### src/rtl/pipe_pkg.sv
// Shared types and constants for the decode-to-execute pipeline stage:
// control word layout, opcode encodings and the immediate selector.
package pipe_pkg;

  typedef struct packed {
    logic [3:0] alu_op;
    logic       use_imm;
    logic       reg_write;
    logic       mem_read;
    logic       mem_write;
    logic       branch;
    logic       branch_cond;
  } ctrl_t;

  localparam ctrl_t CTRL_NOP = ctrl_t'(10'b0);

  localparam logic [5:0] OP_LDR = 6'h20;
  localparam logic [5:0] OP_STR = 6'h21;
  localparam logic [5:0] OP_B   = 6'h30;
  localparam logic [5:0] OP_BEQ = 6'h31;
  localparam logic [5:0] OP_NOP = 6'h3F;

  // Opcode class is carried in opcode[5:4]; 0x00-0x0F and 0x10-0x1F.
  localparam logic [1:0] CLS_ALU_REG = 2'b00;
  localparam logic [1:0] CLS_ALU_IMM = 2'b01;

  typedef enum logic [1:0] {
    IMM_NONE = 2'd0,
    IMM_Z15  = 2'd1,
    IMM_S10  = 2'd2,
    IMM_S20  = 2'd3
  } imm_sel_e;

  function automatic logic [15:0] sat_inc16(input logic [15:0] v);
    return (v == 16'hFFFF) ? v : v + 16'd1;
  endfunction

endpackage

### src/rtl/id_ex_stage_ctrl_decode.sv
// Combinational opcode decoder: control word, source-register usage,
// illegal-opcode flag and immediate format selection.
module ctrl_decode
  import pipe_pkg::*;
(
  input  logic [5:0] opcode_i,
  output ctrl_t      ctrl_o,
  output logic       uses_rn_o,
  output logic       uses_rm_o,
  output logic       illegal_o,
  output imm_sel_e   imm_sel_o
);

  // Opcode to control word; undefined opcodes fall back to a NOP marked illegal
  always_comb begin
    ctrl_o    = CTRL_NOP;
    uses_rn_o = 1'b0;
    uses_rm_o = 1'b0;
    illegal_o = 1'b0;
    imm_sel_o = IMM_NONE;
    if (opcode_i[5:4] == CLS_ALU_REG) begin
      ctrl_o.alu_op    = opcode_i[3:0];
      ctrl_o.reg_write = 1'b1;
      uses_rn_o        = 1'b1;
      uses_rm_o        = 1'b1;
    end else if (opcode_i[5:4] == CLS_ALU_IMM) begin
      ctrl_o.alu_op    = opcode_i[3:0];
      ctrl_o.use_imm   = 1'b1;
      ctrl_o.reg_write = 1'b1;
      uses_rn_o        = 1'b1;
      imm_sel_o        = IMM_Z15;
    end else begin
      case (opcode_i)
        OP_LDR: begin
          ctrl_o.use_imm   = 1'b1;
          ctrl_o.mem_read  = 1'b1;
          ctrl_o.reg_write = 1'b1;
          uses_rn_o        = 1'b1;
          imm_sel_o        = IMM_S10;
        end
        OP_STR: begin
          ctrl_o.use_imm   = 1'b1;
          ctrl_o.mem_write = 1'b1;
          uses_rn_o        = 1'b1;
          uses_rm_o        = 1'b1;
          imm_sel_o        = IMM_S10;
        end
        OP_B: begin
          ctrl_o.branch = 1'b1;
          imm_sel_o     = IMM_S20;
        end
        OP_BEQ: begin
          ctrl_o.branch      = 1'b1;
          ctrl_o.branch_cond = 1'b1;
          uses_rn_o          = 1'b1;
          uses_rm_o          = 1'b1;
          imm_sel_o          = IMM_S10;
        end
        OP_NOP: begin
          ctrl_o = CTRL_NOP;
        end
        default: begin
          illegal_o = 1'b1;
        end
      endcase
    end
  end

endmodule

### src/rtl/id_ex_stage.sv
// ID/EX pipeline register with immediate extension, load-use hazard
// detection, branch flush, execute-busy hold and a bubble counter.
module id_ex_stage
  import pipe_pkg::*;
#(
  parameter int DW  = 32,
  parameter int PCW = 16,
  parameter int RW  = 5
) (
  input  logic           clk,
  input  logic           rst,
  input  logic           id_valid_i,
  input  logic [PCW-1:0] id_pc_i,
  input  logic [5:0]     opcode_i,
  input  logic [RW-1:0]  rd_i,
  input  logic [RW-1:0]  rn_i,
  input  logic [RW-1:0]  rm_i,
  input  logic [9:0]     imm10_i,
  input  logic [14:0]    imm15_i,
  input  logic [19:0]    imm20_i,
  input  logic [DW-1:0]  rd1_i,
  input  logic [DW-1:0]  rd2_i,
  input  logic           ex_hold_i,
  input  logic           flush_i,
  output logic           stall_o,
  output logic           ex_valid_o,
  output logic [PCW-1:0] ex_pc_o,
  output ctrl_t          ex_ctrl_o,
  output logic [RW-1:0]  ex_rd_o,
  output logic [RW-1:0]  ex_rn_o,
  output logic [RW-1:0]  ex_rm_o,
  output logic [DW-1:0]  ex_a_o,
  output logic [DW-1:0]  ex_b_o,
  output logic [DW-1:0]  ex_imm_o,
  output logic           illegal_o,
  output logic [15:0]    bubble_cnt_o
);

  ctrl_t    dec_ctrl_s;
  logic     uses_rn_s;
  logic     uses_rm_s;
  logic     dec_illegal_s;
  imm_sel_e imm_sel_s;
  logic [DW-1:0] imm_ext_s;
  logic          lu_s;

  logic           ex_valid_q, ex_valid_d;
  logic [PCW-1:0] ex_pc_q, ex_pc_d;
  ctrl_t          ex_ctrl_q, ex_ctrl_d;
  logic [RW-1:0]  ex_rd_q, ex_rd_d;
  logic [RW-1:0]  ex_rn_q, ex_rn_d;
  logic [RW-1:0]  ex_rm_q, ex_rm_d;
  logic [DW-1:0]  ex_a_q, ex_a_d;
  logic [DW-1:0]  ex_b_q, ex_b_d;
  logic [DW-1:0]  ex_imm_q, ex_imm_d;
  logic           illegal_q, illegal_d;
  logic [15:0]    bubble_cnt_q, bubble_cnt_d;

  ctrl_decode u_ctrl_decode (
    .opcode_i  (opcode_i),
    .ctrl_o    (dec_ctrl_s),
    .uses_rn_o (uses_rn_s),
    .uses_rm_o (uses_rm_s),
    .illegal_o (dec_illegal_s),
    .imm_sel_o (imm_sel_s)
  );

  // Immediate extension selected by the decoder
  always_comb begin
    case (imm_sel_s)
      IMM_Z15: imm_ext_s = {{(DW-15){1'b0}}, imm15_i};
      IMM_S10: imm_ext_s = {{(DW-10){imm10_i[9]}}, imm10_i};
      IMM_S20: imm_ext_s = {{(DW-20){imm20_i[19]}}, imm20_i};
      default: imm_ext_s = {DW{1'b0}};
    endcase
  end

  // A load in EX whose destination the ID instruction reads needs one bubble
  always_comb begin
    lu_s = id_valid_i & ex_valid_q & ex_ctrl_q.mem_read &
           ((uses_rn_s & (rn_i == ex_rd_q)) | (uses_rm_s & (rm_i == ex_rd_q)));
  end

  // Flush kills the stall so the redirected fetch can proceed; reset forces it low
  always_comb begin
    stall_o = rst & ~flush_i & (ex_hold_i | lu_s);
  end

  // Next EX state: flush > hold > load-use bubble > normal capture
  always_comb begin
    ex_valid_d   = ex_valid_q;
    ex_pc_d      = ex_pc_q;
    ex_ctrl_d    = ex_ctrl_q;
    ex_rd_d      = ex_rd_q;
    ex_rn_d      = ex_rn_q;
    ex_rm_d      = ex_rm_q;
    ex_a_d       = ex_a_q;
    ex_b_d       = ex_b_q;
    ex_imm_d     = ex_imm_q;
    illegal_d    = illegal_q;
    bubble_cnt_d = bubble_cnt_q;
    if (flush_i) begin
      ex_valid_d = 1'b0;
      ex_ctrl_d  = CTRL_NOP;
      illegal_d  = 1'b0;
    end else if (ex_hold_i) begin
      ex_valid_d = ex_valid_q;
    end else if (lu_s) begin
      ex_valid_d   = 1'b0;
      ex_ctrl_d    = CTRL_NOP;
      illegal_d    = 1'b0;
      bubble_cnt_d = sat_inc16(bubble_cnt_q);
    end else begin
      ex_valid_d = id_valid_i;
      ex_pc_d    = id_pc_i;
      ex_rd_d    = rd_i;
      ex_rn_d    = rn_i;
      ex_rm_d    = rm_i;
      ex_a_d     = rd1_i;
      ex_b_d     = rd2_i;
      ex_imm_d   = imm_ext_s;
      if (id_valid_i) begin
        ex_ctrl_d = dec_ctrl_s;
        illegal_d = dec_illegal_s;
      end else begin
        ex_ctrl_d = CTRL_NOP;
        illegal_d = 1'b0;
      end
    end
  end

  // EX pipeline registers
  always_ff @(posedge clk or negedge rst) begin
    if (!rst) begin
      ex_valid_q   <= 1'b0;
      ex_pc_q      <= {PCW{1'b0}};
      ex_ctrl_q    <= CTRL_NOP;
      ex_rd_q      <= {RW{1'b0}};
      ex_rn_q      <= {RW{1'b0}};
      ex_rm_q      <= {RW{1'b0}};
      ex_a_q       <= {DW{1'b0}};
      ex_b_q       <= {DW{1'b0}};
      ex_imm_q     <= {DW{1'b0}};
      illegal_q    <= 1'b0;
      bubble_cnt_q <= 16'h0000;
    end else begin
      ex_valid_q   <= ex_valid_d;
      ex_pc_q      <= ex_pc_d;
      ex_ctrl_q    <= ex_ctrl_d;
      ex_rd_q      <= ex_rd_d;
      ex_rn_q      <= ex_rn_d;
      ex_rm_q      <= ex_rm_d;
      ex_a_q       <= ex_a_d;
      ex_b_q       <= ex_b_d;
      ex_imm_q     <= ex_imm_d;
      illegal_q    <= illegal_d;
      bubble_cnt_q <= bubble_cnt_d;
    end
  end

  assign ex_valid_o   = ex_valid_q;
  assign ex_pc_o      = ex_pc_q;
  assign ex_ctrl_o    = ex_ctrl_q;
  assign ex_rd_o      = ex_rd_q;
  assign ex_rn_o      = ex_rn_q;
  assign ex_rm_o      = ex_rm_q;
  assign ex_a_o       = ex_a_q;
  assign ex_b_o       = ex_b_q;
  assign ex_imm_o     = ex_imm_q;
  assign illegal_o    = illegal_q;
  assign bubble_cnt_o = bubble_cnt_q;

endmodule
### config.mk
export PLATFORM = asap7
export DESIGN_NAME = id_ex_stage
export DESIGN_NICKNAME = d
export VERILOG_FILES = /design/src/rtl/pipe_pkg.sv /design/src/rtl/id_ex_stage_ctrl_decode.sv /design/src/rtl/id_ex_stage.sv
export SDC_FILE = /design/constraint.sdc
export NUM_CORES = 1
export LEC_CHECK = 0
export ABC_AREA = 1
export BUFFER_PORTS_ARGS = -buffer_cell BUFx2_ASAP7_75t_R
export CORE_MARGIN = 1
export CORE_UTILIZATION = 50
export CORNER = TC
export CTS_CLUSTER_SIZE = 30
export DETAILED_ROUTE_END_ITERATION = 6
export PLACE_DENSITY_LB_ADDON = 0.05
export SLEW_MARGIN = 25
export SYNTH_ARGS = -nofsm -noshare
export SYNTH_HDL_FRONTEND = slang
export SYNTH_SLANG_ARGS = --single-unit
export TNS_END_PERCENT = 30
### constraint.sdc
# times in ps, capacitances in fF
create_clock -name clk -period 395 [get_ports clk]
set_input_delay 39.5 -clock clk [delete_from_list [all_inputs] [get_ports clk]]
set_output_delay 39.5 -clock clk [all_outputs]
set_load 3 [all_outputs]
* After elaboration in Yosys (flattened, before gate mapping)
Cells that the tools add are included.
** Storage, ports and cells
- Bits in registers :: 155
- Input port bits :: 151
** Operators by class
- Add/subtract/negate cells :: 1
- Eq/ne operators :: 13
- Multiplexer cells :: 35
- Bitwise logic cells :: 13
- Reductions and logical operators :: 8
** Operator list (number)
- case mux 32 bit (3 select lines) :: 1
- 2-to-1 mux 10 bit :: 4
- == test 6 bit, second input constant :: 5
- 2-to-1 mux 1 bit :: 22
- adder 16 x 1 -> 16 bit, second input constant :: 1
- == test 16 bit, second input constant :: 1
- 2-to-1 mux 4 bit :: 3
- == test 5 bit :: 2
- AND 1 bit :: 7
- 2-to-1 mux 2 bit :: 3
- 2-to-1 mux 6 bit :: 1
- OR reduction 2 bit :: 3
- OR reduction 5 bit :: 1
- == test 2 x 1 -> 1 bit, second input constant :: 2
- == test 2 bit, second input constant :: 2
- inverter 1 bit :: 4
- case mux 2 bit (2 select lines) :: 1
- AND reduction 4 bit :: 1
- AND reduction 3 bit :: 1
- OR reduction 3 bit :: 1
- zero test 2 bit :: 1
- inequality test 2 x 1 -> 1 bit, second input constant :: 1
- bitwise OR 1 bit :: 2

* Depth between registers and ports, before layout
Gate-level depths: netlist of run 1.
- Depth in word-level cells :: 11
- Mapped depth :: 11

* Cells and area by module
Synthesis of run 1 repeated with hierarchy kept, for this count alone.
** Unflattened totals
- Cells, all modules :: 858
- Area, all modules :: 119.352 µm²
** Modules (own cells, without submodules)
- id_ex_stage :: instances 1, cells each 819, area an instance 115.313 µm²
- ctrl_decode :: instances 1, cells each 39, area an instance 4.039 µm²

* Worst setup path after synthesis of run 1
Ideal clock, no wire load.
- Path type :: register to register
- Start point :: reg ex_rd_q[1], in the netlist ex_rd_o[1]
- End point :: reg ex_rd_q[2], in the netlist ex_rd_o[2]
- Data arrival time :: 293.7 ps
- Setup slack :: 74.3 ps
- Cell stages (with the launch flop) :: 10
- Buffers on the path :: 2
- Clock period less this slack :: 320.7 ps
- Cells stage by stage :: DFFASRHQNx1 -> XOR2x1 -> AND2x2 -> NAND3x1 -> NOR2x1 -> OAI21x1 -> NAND2x2 -> BUFx3 -> BUFx3 -> AOI21x1
** On the way
- Cells in the longest elaborated chain, start to end :: 6
- Elaborated cells between the ends (all ways) :: 8
** RTL lines
- start: declaration :: RTL line id_ex_stage.sv:50 : logic [RW-1:0] ex_rd_q, ex_rd_d;
- start signal: assignment :: RTL line id_ex_stage.sv:138 : ex_rd_q <= {RW{1'b0}};
- start signal: assignment :: RTL line id_ex_stage.sv:150 : ex_rd_q <= ex_rd_d;
- == test 5 bit :: RTL line id_ex_stage.sv:81 : ((uses_rn_s & (rn_i == ex_rd_q)) | (uses_rm_s & (rm_i == ex_rd_q)));
- AND 1 bit :: RTL line id_ex_stage.sv:81
- bitwise OR 1 bit * :: RTL line id_ex_stage.sv:81
- AND 1 bit * :: RTL line id_ex_stage.sv:80 : lu_s = id_valid_i & ex_valid_q & ex_ctrl_q.mem_read &
- inverter 1 bit (no source line) *
- AND reduction 3 bit (no source line) *
Mark *: on every way between the ends. The rest lies on a longest branch, timed or not.
A chain may end at the register's enable or synchronous reset.

* Worst setup path in the final report of run 1
- Start point :: reg ex_rd_q[0], in the netlist ex_rd_o[0]
- End point :: reg ex_imm_q[11], in the netlist ex_imm_o[11]
** On the way
- Cells in the longest elaborated chain, start to end :: 6
- Elaborated cells between the ends (all ways) :: 8
** RTL lines
- == test 5 bit :: RTL line id_ex_stage.sv:81
- AND 1 bit :: RTL line id_ex_stage.sv:81
- bitwise OR 1 bit * :: RTL line id_ex_stage.sv:81
- AND 1 bit * :: RTL line id_ex_stage.sv:80
- inverter 1 bit (no source line) *
- AND reduction 3 bit (no source line) *
- end signal: assignment :: RTL line id_ex_stage.sv:143 : ex_imm_q <= {DW{1'b0}};
- end signal: assignment :: RTL line id_ex_stage.sv:155 : ex_imm_q <= ex_imm_d;
- end: declaration :: RTL line id_ex_stage.sv:55 : logic [DW-1:0] ex_imm_q, ex_imm_d;
Marks and branches as above.

==> results of run 1 <==
==> metal layers <==
layer / up-vias / GRT usage / share of wire
M4: 190 / 0.0483 / 0.12
M7: - / 0 / 0
M3: 648 / 0.231 / 0.49
M2: 4963 / 0.246 / 0.33
M1: 3657 / - / -
M6: 0 / 0 / 0
M5: 0 / 0.0484 / 0.065
==> worst max-delay path by stage <==
stage                     depth (start not counted)            to       start
after floorplan                                   9    ex_rd_o[2]  ex_rd_o[1]
after global placement                            9    ex_b_o[26]  ex_rd_o[2]
after detailed placement                          9    ex_b_o[17]  ex_rd_o[0]
after CTS                                         8       stall_o  ex_rd_o[3]
after global routing                             10  ex_imm_o[11]  ex_rd_o[0]
final                                            10  ex_imm_o[11]  ex_rd_o[0]
==> layout make-up <==
cell class / count / area [sq um]
fillers: 1122 / 54.6
well taps: 110 / 3.21
clock buffers: 19 / 3.62
inverters: 160 / 7.06
tie cells: 143 / 6.25
multi-input cells: 429 / 48.0
clock inverters: 13 / 1.72
flip-flops and latches: 143 / 54.2
repair buffers: 593 / 45.1
==> power by group through the flow <==
stage	clock [W]	combinational (W)	sequential, W
4_1_cts	0.000404	0.000305	0.000420
5_1_grt	0.000416	0.000328	0.000421
3_5_place_dp	0	0.000259	0.000427
3_3_place_gp	0	0.000257	0.000427
2_1_floorplan	0	0.000163	0.000423
6_report	0.000400	0.000313	0.000419
==> worst max-delay path, stage by stage, from the launching register on <==
cell,delay (ps)
DFFASRHQNx1,80
XOR2x1,37
AND2x2,26
NAND3x1,13
NOR2x1,14
OAI21x1,22
NAND2x2,21
BUFx24,37
NAND2x2,42
OAI21x1,15
BUFx2,25
==> synthesized netlist by cell type, drive strengths merged (2+ instances only) <==
cell type | n | area (sq um)
NAND3 | 9 | 1.44
BUF | 48 | 4.93
AOI221 | 13 | 2.65
NOR3 | 11 | 1.76
OAI21 | 39 | 4.55
NOR2 | 131 | 11.8
XOR2 | 18 | 2.96
AND3 | 5 | 0.437
NAND2 | 41 | 4.23
AOI21 | 118 | 13.8
AO21 | 3 | 0.262
XNOR2 | 5 | 0.802
OR3 | 15 | 1.31
DFFASRHQN | 143 | 54.2
INV | 160 | 7.06
AND2 | 17 | 1.55
AO32 | 2 | 0.233
==> placed cells by master, fill, tap and decap left out, types with 15 or more instances in the layout <==
cell type    netlist  routed
AND2x2            16      16
AOI21x1          118     118
INVx1            157     157
NOR2x1           125     125
BUFx2             22     573
BUFx3             12      15
DFFASRHQNx1      143     143
NAND2x1           30      30
OAI21x1           39      39
BUFx10             0      17
TIEHIx1            1     143
OR3x1             15      15
==> registers in the layout, indices dropped and copies added (netlist names) <==
register	cells
bubble_cnt_o	16
ex_a_o	32
ex_b_o	32
ex_ctrl_o	10
ex_imm_o	20
ex_pc_o	16
ex_rd_o	5
ex_rm_o	5
ex_rn_o	5
ex_valid_o	1
illegal_o	1
==> kinds of logic (layout without fill, tap and decap cells) <==
family,after synthesis,in the layout,synth area share
buf+inv,208,785,0.105
simple gates,230,230,0.198
xor+xnor,23,23,0.0329
flops,143,143,0.475
compound gates,176,176,0.189
other cells,1,143,0.000383
==> what timing repair did <==
| action | in CTS | in global routing |
|---|---|---|
| setup buffers | 0 | 11 |
| hold endpoints to repair | 131 | 10 |
| endpoints found under the setup margin | 0 | 24 |
| hold buffers | 264 | 3 |
==> per-stage QoR <==
step / total power [W] / utilization / worst slack, ps / TNS (ps)
after floorplan: 0.000586 / - / 74.3 / 0
after global placement: 0.000684 / 0.639 / 42.8 / 0
after detailed placement: 0.000686 / 0.639 / 38.5 / 0
after CTS: 0.00113 / 0.749 / 3.94 / 0
after global routing: 0.00116 / 0.756 / -3.17 / -3.17
final: 0.00113 / 0.756 / -2.21 / -2.21
==> summary.md, run 1 <==
| Metric | Value |
|---|---|
| CP endpoint kind | `flop` |
| PnR worst setup slack | `-2.21 ps` |
| Combinational share of power | `0.277` |
| # setup viols final | `1` |
| Design Area, Final | `169 sq um` |
| Worst hold slack | `5.66 ps` |
| Overflow after GRT | `0` |
| Power Density | `6690 nW/um^2` |
| Layout net count | `1,638` |
| Fin cells | `1,610` |
| Num rows | `55` |
| Data required time at the worst endpoint | `470 ps` |
| Proportion of layout cells with a drive suffix above 1 | `0.454` |
| FF-to-FF setup slack | `-2 ps` |
| Tmin final | `397 ps` |
| Clock root cell | `BUFx4` |
| Actual slew at the worst max-slew pin | `192 ps` |
| Skew final | `6.40 ps` |
| Skew-Pair Late Insertion Delay | `84 ps` |
| Distinct cell type count after synthesis | `30` |
| Int Pwr | `0.000735 W` |
| Failing checks | `negative setup slack` |
| Full die area | `293 sq um` |
| Mapped Avg Cell Area | `0.146 sq um` |
| R2r worst-path depth | `10` |
| Yosys warning count | `1` |
| Vias in the first global route | `9,263` |
| Placed cells | `1,299` |
| Post-CTS sizing | `0` |
| Max VDD drop | `3.08 mV` |
| TritonCTS buffer count | `17` |
| DRT M2 WL | `926 um` |
| IO Port Bufs | `306` |
| Max transition margin | `0.400` |
| Period utilisation layout | `1.01` |
| Prevailing post-synth register cell | `DFFASRHQNx1` |
| Clock Path Buffers | `2` |
| Leakage power | `127 nW` |
| Final ANT Viol Nets | `0` |
| Hold path cells | `3` |
| All-Layer GR Usage | `0.116` |
| Largest net degree at the start of global routing | `144` |
| Inserted Diodes | `0` |
| Fmax | `2.52 GHz` |
| Global-route wire length before repair | `4480 um` |
| Worst r2r src | `ex_rd_o[0]` |
| Worst EP arrival | `473 ps` |
| CTS Sinks | `143` |
| Final Hold Vio Count | `0` |
| Dpl hpwl | `1940 um` |
| Critical path class | `flop to flop` |
| Clock-pin slew on the worst setup and hold paths | `17 ps` |
| Type of origin of the critical path | `flop` |
| Die height | `17.1 um` |
| Clock share of power | `0.353` |
| Starting Density | `0.511` |
| Max-slew violation count | `0` |
| Hold Path Class | `input pin to flop` |
| Max_cap viols | `0` |
| Placed Area | `143 sq um` |
| M4 wire len | `323 um` |
| Routed Wire Length | `2780 um` |
| Routed length per placed instance | `1.73 um` |
| Sequential share of power | `0.370` |
| H-tree depth | `4` |
| Core ar. | `224 sq um` |
| Vias | `9,458` |
| Sw frac | `0.351` |
| Pre-antenna DRT Iters | `4` |
| Flops & latches, synth | `143` |
| Status | `complete, but fails checks` |
| WL M3 | `1350 um` |
| CTS tree | `built` |
| Via density | `5.87` |
| Synth Instances | `781` |
| FF-to-FF End | `ex_imm_o[11]` |
| Post-Syn Area | `114 sq um` |
| RSZ-0062 raised after global routing | `yes` |
| DRT iter0 DRCs | `138` |
| Max FO, Critical Path | `84` |
| Async S/R FF share, synth | `1.00` |
| P_sw | `0.000397 W` |
| Io pins | `307` |
| Sequential share of the synthesized area | `0.475` |
| P&R area growth vs syn | `48.1%` |
| Drt drc | `0` |
| Die X | `17.1 um` |
| Hold path endpoint | `ex_ctrl_o[9]` |
| GPL Wtd Cong | `0.567` |
| Worst hold path startpoint | `flush_i` |
No activity file was read; power rests on OpenSTA's default activity.
==> inputs of run 2 (changes only) <==
--- a/config.mk
+++ b/config.mk
@@ -12,6 +12,8 @@
 export CORNER = TC
 export CTS_CLUSTER_SIZE = 30
 export DETAILED_ROUTE_END_ITERATION = 6
+export GPL_TIMING_DRIVEN = 0
+export HOLD_SLACK_MARGIN = 8.0
 export PLACE_DENSITY_LB_ADDON = 0.05
 export SLEW_MARGIN = 25
 export SYNTH_ARGS = -nofsm -noshare
==> constraint.sdc (replaced) <==
# times in ps, capacitances in fF
create_clock -name clk -period 472 [get_ports clk]
set_input_delay 47.2 -clock clk [delete_from_list [all_inputs] [get_ports clk]]
set_output_delay 47.2 -clock clk [all_outputs]
set_load 3 [all_outputs]
==> run 2 against run 1 <==
Against the previous run:
- the flow now finishes without violations
- critical path type is now flop to output port
- final cell count grew 2.7%
- utilization up 2.2 points
- largest cell class unchanged
- combinational power decreased by 15%
- via count is 3.8% higher
- cell area up 2.9%
- global-route usage increased by 0.77 points
- first-iteration DRC count grew 35%
- setup slack improved by 80 ps
- clock power fell by 10%
- worst hold slack gained 8.0 ps
- routed wire length rose by 6.4%
- sequential power shrank 16%
==> summary.md, run 2 (synthesis results as in run 1) <==
| Metric | Value |
|---|---|
| Fin cells | `1,653` |
| CTS tree | `built` |
| Vias in the first global route | `9,823` |
| Sw frac | `0.367` |
| Period utilisation layout | `0.836` |
| Layout net count | `1,681` |
| Via density | `5.94` |
| GPL Wtd Cong | `0.571` |
| Die height | `17.1 um` |
| Worst hold slack | `13.7 ps` |
| Delay-heaviest family, CP | `flip-flops` |
| Final ANT Viol Nets | `0` |
| Max transition margin | `0.312` |
| Data required time at the worst endpoint | `425 ps` |
| Routed length per placed instance | `1.79 um` |
| Tmin final | `394 ps` |
| M4 wire len | `336 um` |
| Buffers & Inverters on Critical Path | `2` |
| Worst EP arrival | `347 ps` |
| WL M3 | `1470 um` |
| All-Layer GR Usage | `0.124` |
| Skew final | `7.11 ps` |
| Overflow after GRT | `0` |
| Top cell by count, worst path | `NOR2x1` |
| TritonCTS buffer count | `17` |
| Global-route wire length before repair | `4740 um` |
| CP max-delay cell | `DFFASRHQNx1` |
| DRT iter0 DRCs | `186` |
| Clock Path Buffers | `2` |
| Core ar. | `224 sq um` |
| Die X | `17.1 um` |
| Design Area, Final | `174 sq um` |
| Final Hold Vio Count | `0` |
| IO Port Bufs | `305` |
| Clock-pin slew on the worst setup and hold paths | `21 ps` |
| # setup viols final | `0` |
| Vias | `9,816` |
| CP cell instances | `XNOR2x2 -> NOR2x1 -> INVx1 -> NOR2x1 -> NAND2x1 -> AOI21x1 -> OA211x2 -> BUFx2` |
| Status | `completed` |
| P_sw | `0.000358 W` |
| DRT M2 WL | `969 um` |
| Actual slew at the worst max-slew pin | `220 ps` |
| Routed Wire Length | `2960 um` |
| Leakage power | `132 nW` |
| Sequential share of power | `0.359` |
| Critical path class | `flop to output port` |
| Full die area | `293 sq um` |
| Fmax | `2.54 GHz` |
| Int Pwr | `0.000618 W` |
| Max FO, Critical Path | `5` |
| Combinational share of power | `0.273` |
| Hold Path Class | `input pin to flop` |
| Inserted Diodes | `0` |
| Skew-Pair Late Insertion Delay | `85 ps` |
| Max_cap viols | `0` |
| Clock root cell | `BUFx4` |
| Max-slew violation count | `0` |
| Post-CTS Setup Repair Bufs | `0` |
| Max VDD drop | `2.52 mV` |
| Io pins | `307` |
| Dpl hpwl | `2140 um` |
| CP endpoint kind | `output port` |
| Placed Area | `147 sq um` |
| P&R area growth vs syn | `52.3%` |
| Proportion of layout cells with a drive suffix above 1 | `0.469` |
| RSZ-0062 raised after global routing | `no` |
| Largest net degree at the start of global routing | `58` |
| Power Density | `5610 nW/um^2` |
| H-tree depth | `4` |
| Most common cell after layout, fill and taps aside | `BUFx2` |
| Type of origin of the critical path | `flop` |
| Most frequent cells in the layout | `607 x BUFx2, 157 x INVx1, 143 x DFFASRHQNx1, 143 x TIEHIx1, 125 x NOR2x1` |
| CTS Sinks | `143` |
| Clock share of power | `0.367` |
| Drt drc | `0` |
| Pre-antenna DRT Iters | `4` |
| Max incr delay on CP | `80 ps` |
| Placed cells | `1,340` |
| Starting Density | `0.511` |
| Fill count | `1,131` |
| Num rows | `55` |
[run 2: changes by cell type in the layout (fill, tap and decap cells not counted), sizes merged]
cell and change:
BUF +41, CKINVDC +5, INV -3
[run 2: tightest hold or removal path: cells and delay by family]
family                 cells  cell delay (ps)
buffers and inverters      3               50
AO/OA/AOI/OAI              1                8
AND/OR/NAND/NOR            1               10
[run 2: cell type report]
class | instances | area [sq um] | area share
buffer | 48 | 4.93 | 0.0283
clock buffer | 17 | 3.37 | 0.0194
clock inverter | 15 | 3.28 | 0.0189
inverter | 160 | 7.06 | 0.0406
multi-input combinational | 429 | 48.0 | 0.276
sequential | 143 | 54.2 | 0.312
tap | 110 | 3.21 | 0.0184
tie | 143 | 6.25 | 0.0360
timing repair buffer | 588 | 43.7 | 0.251
[run 2: through the flow]
step	worst slack [ps]	util	TNS [ps]	power (W)
2_1_floorplan	151	-	0	0.000491
3_3_place_gp	-36.6	0.652	-36.6	0.000579
3_5_place_dp	114	0.656	0	0.000583
4_1_cts	73.5	0.776	0	0.000977
5_1_grt	63.1	0.778	0	0.00100
6_report	77.6	0.778	0	0.000976
[run 2: per-layer routing]
layer | GRT usage | vias up | part of all wire
M7 | 0 | - | 0
M6 | 0 | 0 | 0
M5 | 0.0535 | 0 | 0.062
M4 | 0.0488 | 204 | 0.11
M3 | 0.255 | 673 | 0.50
M2 | 0.253 | 5196 | 0.33
M1 | - | 3743 | -
[run 2: what timing repair did]
action                    4_1_cts  5_1_grt
resized for setup               0        0
hold buffers                  276        5
hold endpoints to repair      170        5
[run 2: power groups by stage]
stage	Combinational (W)	Clock, W	Sequential (W)
CTS	0.000265	0.000361	0.000351
global route	0.000279	0.000373	0.000353
floorplan	0.000137	0	0.000354
global placement	0.000221	0	0.000358
detailed placement	0.000225	0	0.000357
finish	0.000267	0.000359	0.000351
[run 2: worst paths after layout]
| path | from | endpoint | slack, ps | cells after the start |
|---|---|---|---|---|
| max | ex_rd_o[3] | stall_o | 78 | 8 |
| min | rd2_i[24] | ex_b_o[24] | 14 | 5 |
| max reg2reg | ex_rd_o[0] | ex_imm_o[14] | 103 | 10 |
| min reg2reg | ex_b_o[18] | ex_b_o[18] | 57 | 1 |
| max in group asynchronous | rst | ex_a_o[24] | 349 | 5 |
| min in group asynchronous | rst | bubble_cnt_o[11] | 24 | 5 |
==> inputs of run 3 (changes only) <==
--- a/config.mk
+++ b/config.mk
@@ -5,7 +5,7 @@
 export SDC_FILE = /design/constraint.sdc
 export NUM_CORES = 1
 export LEC_CHECK = 0
-export ABC_AREA = 1
+export ABC_AREA = 0
 export BUFFER_PORTS_ARGS = -buffer_cell BUFx2_ASAP7_75t_R
 export CORE_MARGIN = 1
 export CORE_UTILIZATION = 50
==> constraint.sdc (replaced) <==
# times in ps, capacitances in fF
create_clock -name clk -period 385 [get_ports clk]
set_input_delay 38.5 -clock clk [delete_from_list [all_inputs] [get_ports clk]]
set_output_delay 38.5 -clock clk [all_outputs]
set_load 3 [all_outputs]
==> run 3 against run 2 <==
Against the previous run:
- the flow now finishes with violations (negative setup slack)
- first-iteration DRC count decreased by 1.1%
- cell area decreased by 11%
- total power increased by 19%
- highest routed layer unchanged
- via count decreased by 3.2%
==> summary.md, run 3 <==
| Metric | Value |
|---|---|
| CP cell instances | `XOR2x2 -> AND4x1 -> AND4x1 -> AOI22x1 -> BUFx6f -> NAND2x2 -> AND3x1 -> BUFx3` |
| Drt drc | `0` |
| Mapped Avg Cell Area | `0.144 sq um` |
| Top cell by count, worst path | `AND4x1` |
| Yosys warning count | `1` |
| Vias | `9,501` |
| Die height | `16.1 um` |
| PnR worst setup slack | `-12.7 ps` |
| Clock-pin slew on the worst setup and hold paths | `16 ps` |
| Final Hold Vio Count | `0` |
| Most common cell in the netlist | `INVx1` |
| DRT iter0 DRCs | `184` |
| Core ar. | `198 sq um` |
| CTS Sinks | `143` |
| Critical path class | `flop to output port` |
| Io pins | `307` |
| Max incr delay on CP | `72 ps` |
| Layout net count | `1,534` |
| Delay-heaviest family, CP | `simple AND/OR/NAND/NOR gates` |
| Period utilisation layout | `1.03` |
| GPL Wtd Cong | `0.573` |
| CTS tree | `built` |
| Full die area | `260 sq um` |
| Actual slew at the worst max-slew pin | `81.3 ps` |
| Max transition margin | `0.746` |
| Synth top area share | `0.544` |
| Buffers & Inverters on Critical Path | `2` |
| Pre-antenna DRT Iters | `4` |
| Global-route wire length before repair | `4400 um` |
| Max VDD drop | `3.81 mV` |
| Sequential share of the synthesized area | `0.544` |
| GRT M3 Usage | `0.265` |
| Skew-Pair Late Insertion Delay | `85 ps` |
| Fmax | `2.51 GHz` |
| M2 usage | `0.274` |
| Worst r2r src | `ex_rd_o[4]` |
| Worst hold path startpoint | `flush_i` |
| CP endpoint kind | `output port` |
| Starting Density | `0.504` |
| Worst EP arrival | `359 ps` |
| TritonCTS buffer count | `17` |
| Commonest cells in the netlist | `152 x INVx1, 143 x DFFASRHQNx1, 87 x AND3x1, 87 x AO21x1, 54 x BUFx2` |
| Max_cap viols | `0` |
| Seq. cell area | `54.2 sq um` |
| Dpl hpwl | `1970 um` |
| Type of origin of the critical path | `flop` |
| Synth Instances | `694` |
| Area contributors post-synth | `DFFASRHQNx1 54%, AND3x1 7.6%, AO21x1 7.6%` |
| IO Port Bufs | `306` |
| Failing checks | `negative setup slack` |
| GR Util M4 | `0.0614` |
| Max FO, Critical Path | `3` |
| Async S/R FF share, synth | `1.00` |
| Final ANT Viol Nets | `0` |
| Prevailing post-synth register cell | `DFFASRHQNx1` |
| Hold Path Class | `input pin to flop` |
| # setup viols final | `1` |
| Proportion of layout cells with a drive suffix above 1 | `0.513` |
| FF-to-FF setup slack | `18 ps` |
| R2r worst-path depth | `9` |
| H-tree depth | `4` |
| Tmin final | `398 ps` |
| PnR Total Power | `0.00117 W` |
| Num rows | `52` |
| Skew final | `5.61 ps` |
| Multi-input gate area in the final layout | `34.9 sq um` |
| Power Density | `7550 nW/um^2` |
| Fin cells | `1,500` |
| Most common cell after layout, fill and taps aside | `BUFx2` |
| Vias in the first global route | `8,969` |
| Data required time at the worst endpoint | `347 ps` |
| Hold path endpoint | `ex_ctrl_o[4]` |
| Hold path cells | `5` |
| Status | `complete, but fails checks` |
| CP max-delay cell | `DFFASRHQNx1` |
| Fill count | `1,008` |
| Clock Path Buffers | `2` |
| Leakage power | `114 nW` |
| Clock root cell | `BUFx4` |
| Overflow after GRT | `0` |
| Via density | `6.33` |
| Placed cells | `1,248` |
| Post-Syn Area | `99.7 sq um` |
| Flops & latches, synth | `143` |
| RSZ-0062 raised after global routing | `yes` |
| Die X | `16.1 um` |
| Most frequent cells in the layout | `572 x BUFx2, 152 x INVx1, 143 x DFFASRHQNx1, 143 x TIEHIx1` |
| P&R area growth vs syn | `54.9%` |
| Largest net degree at the start of global routing | `53` |
| Post-synth top area cell | `DFFASRHQNx1` |
| GRT busiest layer | `M2` |
| Max-slew violation count | `0` |
| FF-to-FF End | `ex_imm_o[15]` |
| Setup TNS | `-12.7 ps` |
| Distinct cell type count after synthesis | `30` |
| Routed length per placed instance | `1.89 um` |
| All-Layer GR Usage | `0.131` |
| Routed Wire Length | `2840 um` |
| Inserted Diodes | `0` |
[run 3: power by group]
group | switching (W) | internal [W] | leakage [nW]
registers | 0.0000159 | 0.000390 | 24.0
logic | 0.000175 | 0.000163 | 82.9
clock network | 0.000194 | 0.000228 | 7.34
total | 0.000385 | 0.000782 | 114
[run 3: worst max path at each step]
stage	start	to	slack [ps]	cells after the start
2_1_floorplan	bubble_cnt_o[0]	bubble_cnt_o[14]	56	6
3_3_place_gp	rst	stall_o	-84	3
3_5_place_dp	ex_rd_o[2]	ex_pc_o[6]	26	8
4_1_cts	ex_rd_o[4]	stall_o	-16	8
5_1_grt	ex_rd_o[2]	stall_o	-27	8
6_report	ex_rd_o[4]	stall_o	-13	8
[run 3: stage by stage]
step                worst slack [ps]  area (sq um)  hold slack, ps  utilization
floorplan                       56.4           106            17.3            -
global placement               -83.8           131            56.6        0.663
detailed placement              25.5           132            56.9        0.668
CTS                            -16.1           154            8.05        0.777
global route                   -26.8           154            8.15        0.780
finish                         -12.7           154            11.3        0.780
[run 3: layout make-up]
type                       count  area share
buffer                        55      0.0265
multi-input combinational    343       0.226
tap                          104      0.0196
sequential                   143       0.351
inverter                     152      0.0431
clock buffer                  20      0.0254
clock inverter                12      0.0107
tie                          143      0.0405
timing repair buffer         528       0.257
[run 3: worst register-to-register path, delay by kind of cell (launching register included)]
kind / cells / stage delay [ps]
AOI/OAI and AO/OA: 3 / 82
xor gates and xnor gates: 1 / 41
buffers and inverters: 3 / 89
DFF: 1 / 72
and+or+nand+nor: 2 / 64
[run 3: kinds of logic (layout without fill, tap and decap cells)]
| kind of cell | Yosys count | in the layout | share of synthesized area |
|---|---|---|---|
| AOI/OAI and AO/OA | 159 | 159 | 0.166 |
| and+or+nand+nor | 165 | 165 | 0.152 |
| xor gates and xnor gates | 19 | 19 | 0.0306 |
| buffers and inverters | 207 | 767 | 0.107 |
| DFF | 143 | 143 | 0.544 |
| other | 1 | 143 | 0.000439 |
[run 3: repair_timing]
item	in CTS	in global routing
pin swaps	2	1
hold buffers	214	1
hold endpoints to repair	160	3
endpoints found under the setup margin	1	1
setup buffers	3	0
resized for setup	5	0
[run 3: metal layers]
layer	vias up	part of all wire	wire, um
M1	3514	-	-
M2	4949	0.32	902
M3	841	0.48	1350
M4	197	0.15	423
M5	0	0.057	161
M6	0	0	0
M7	-	0	0
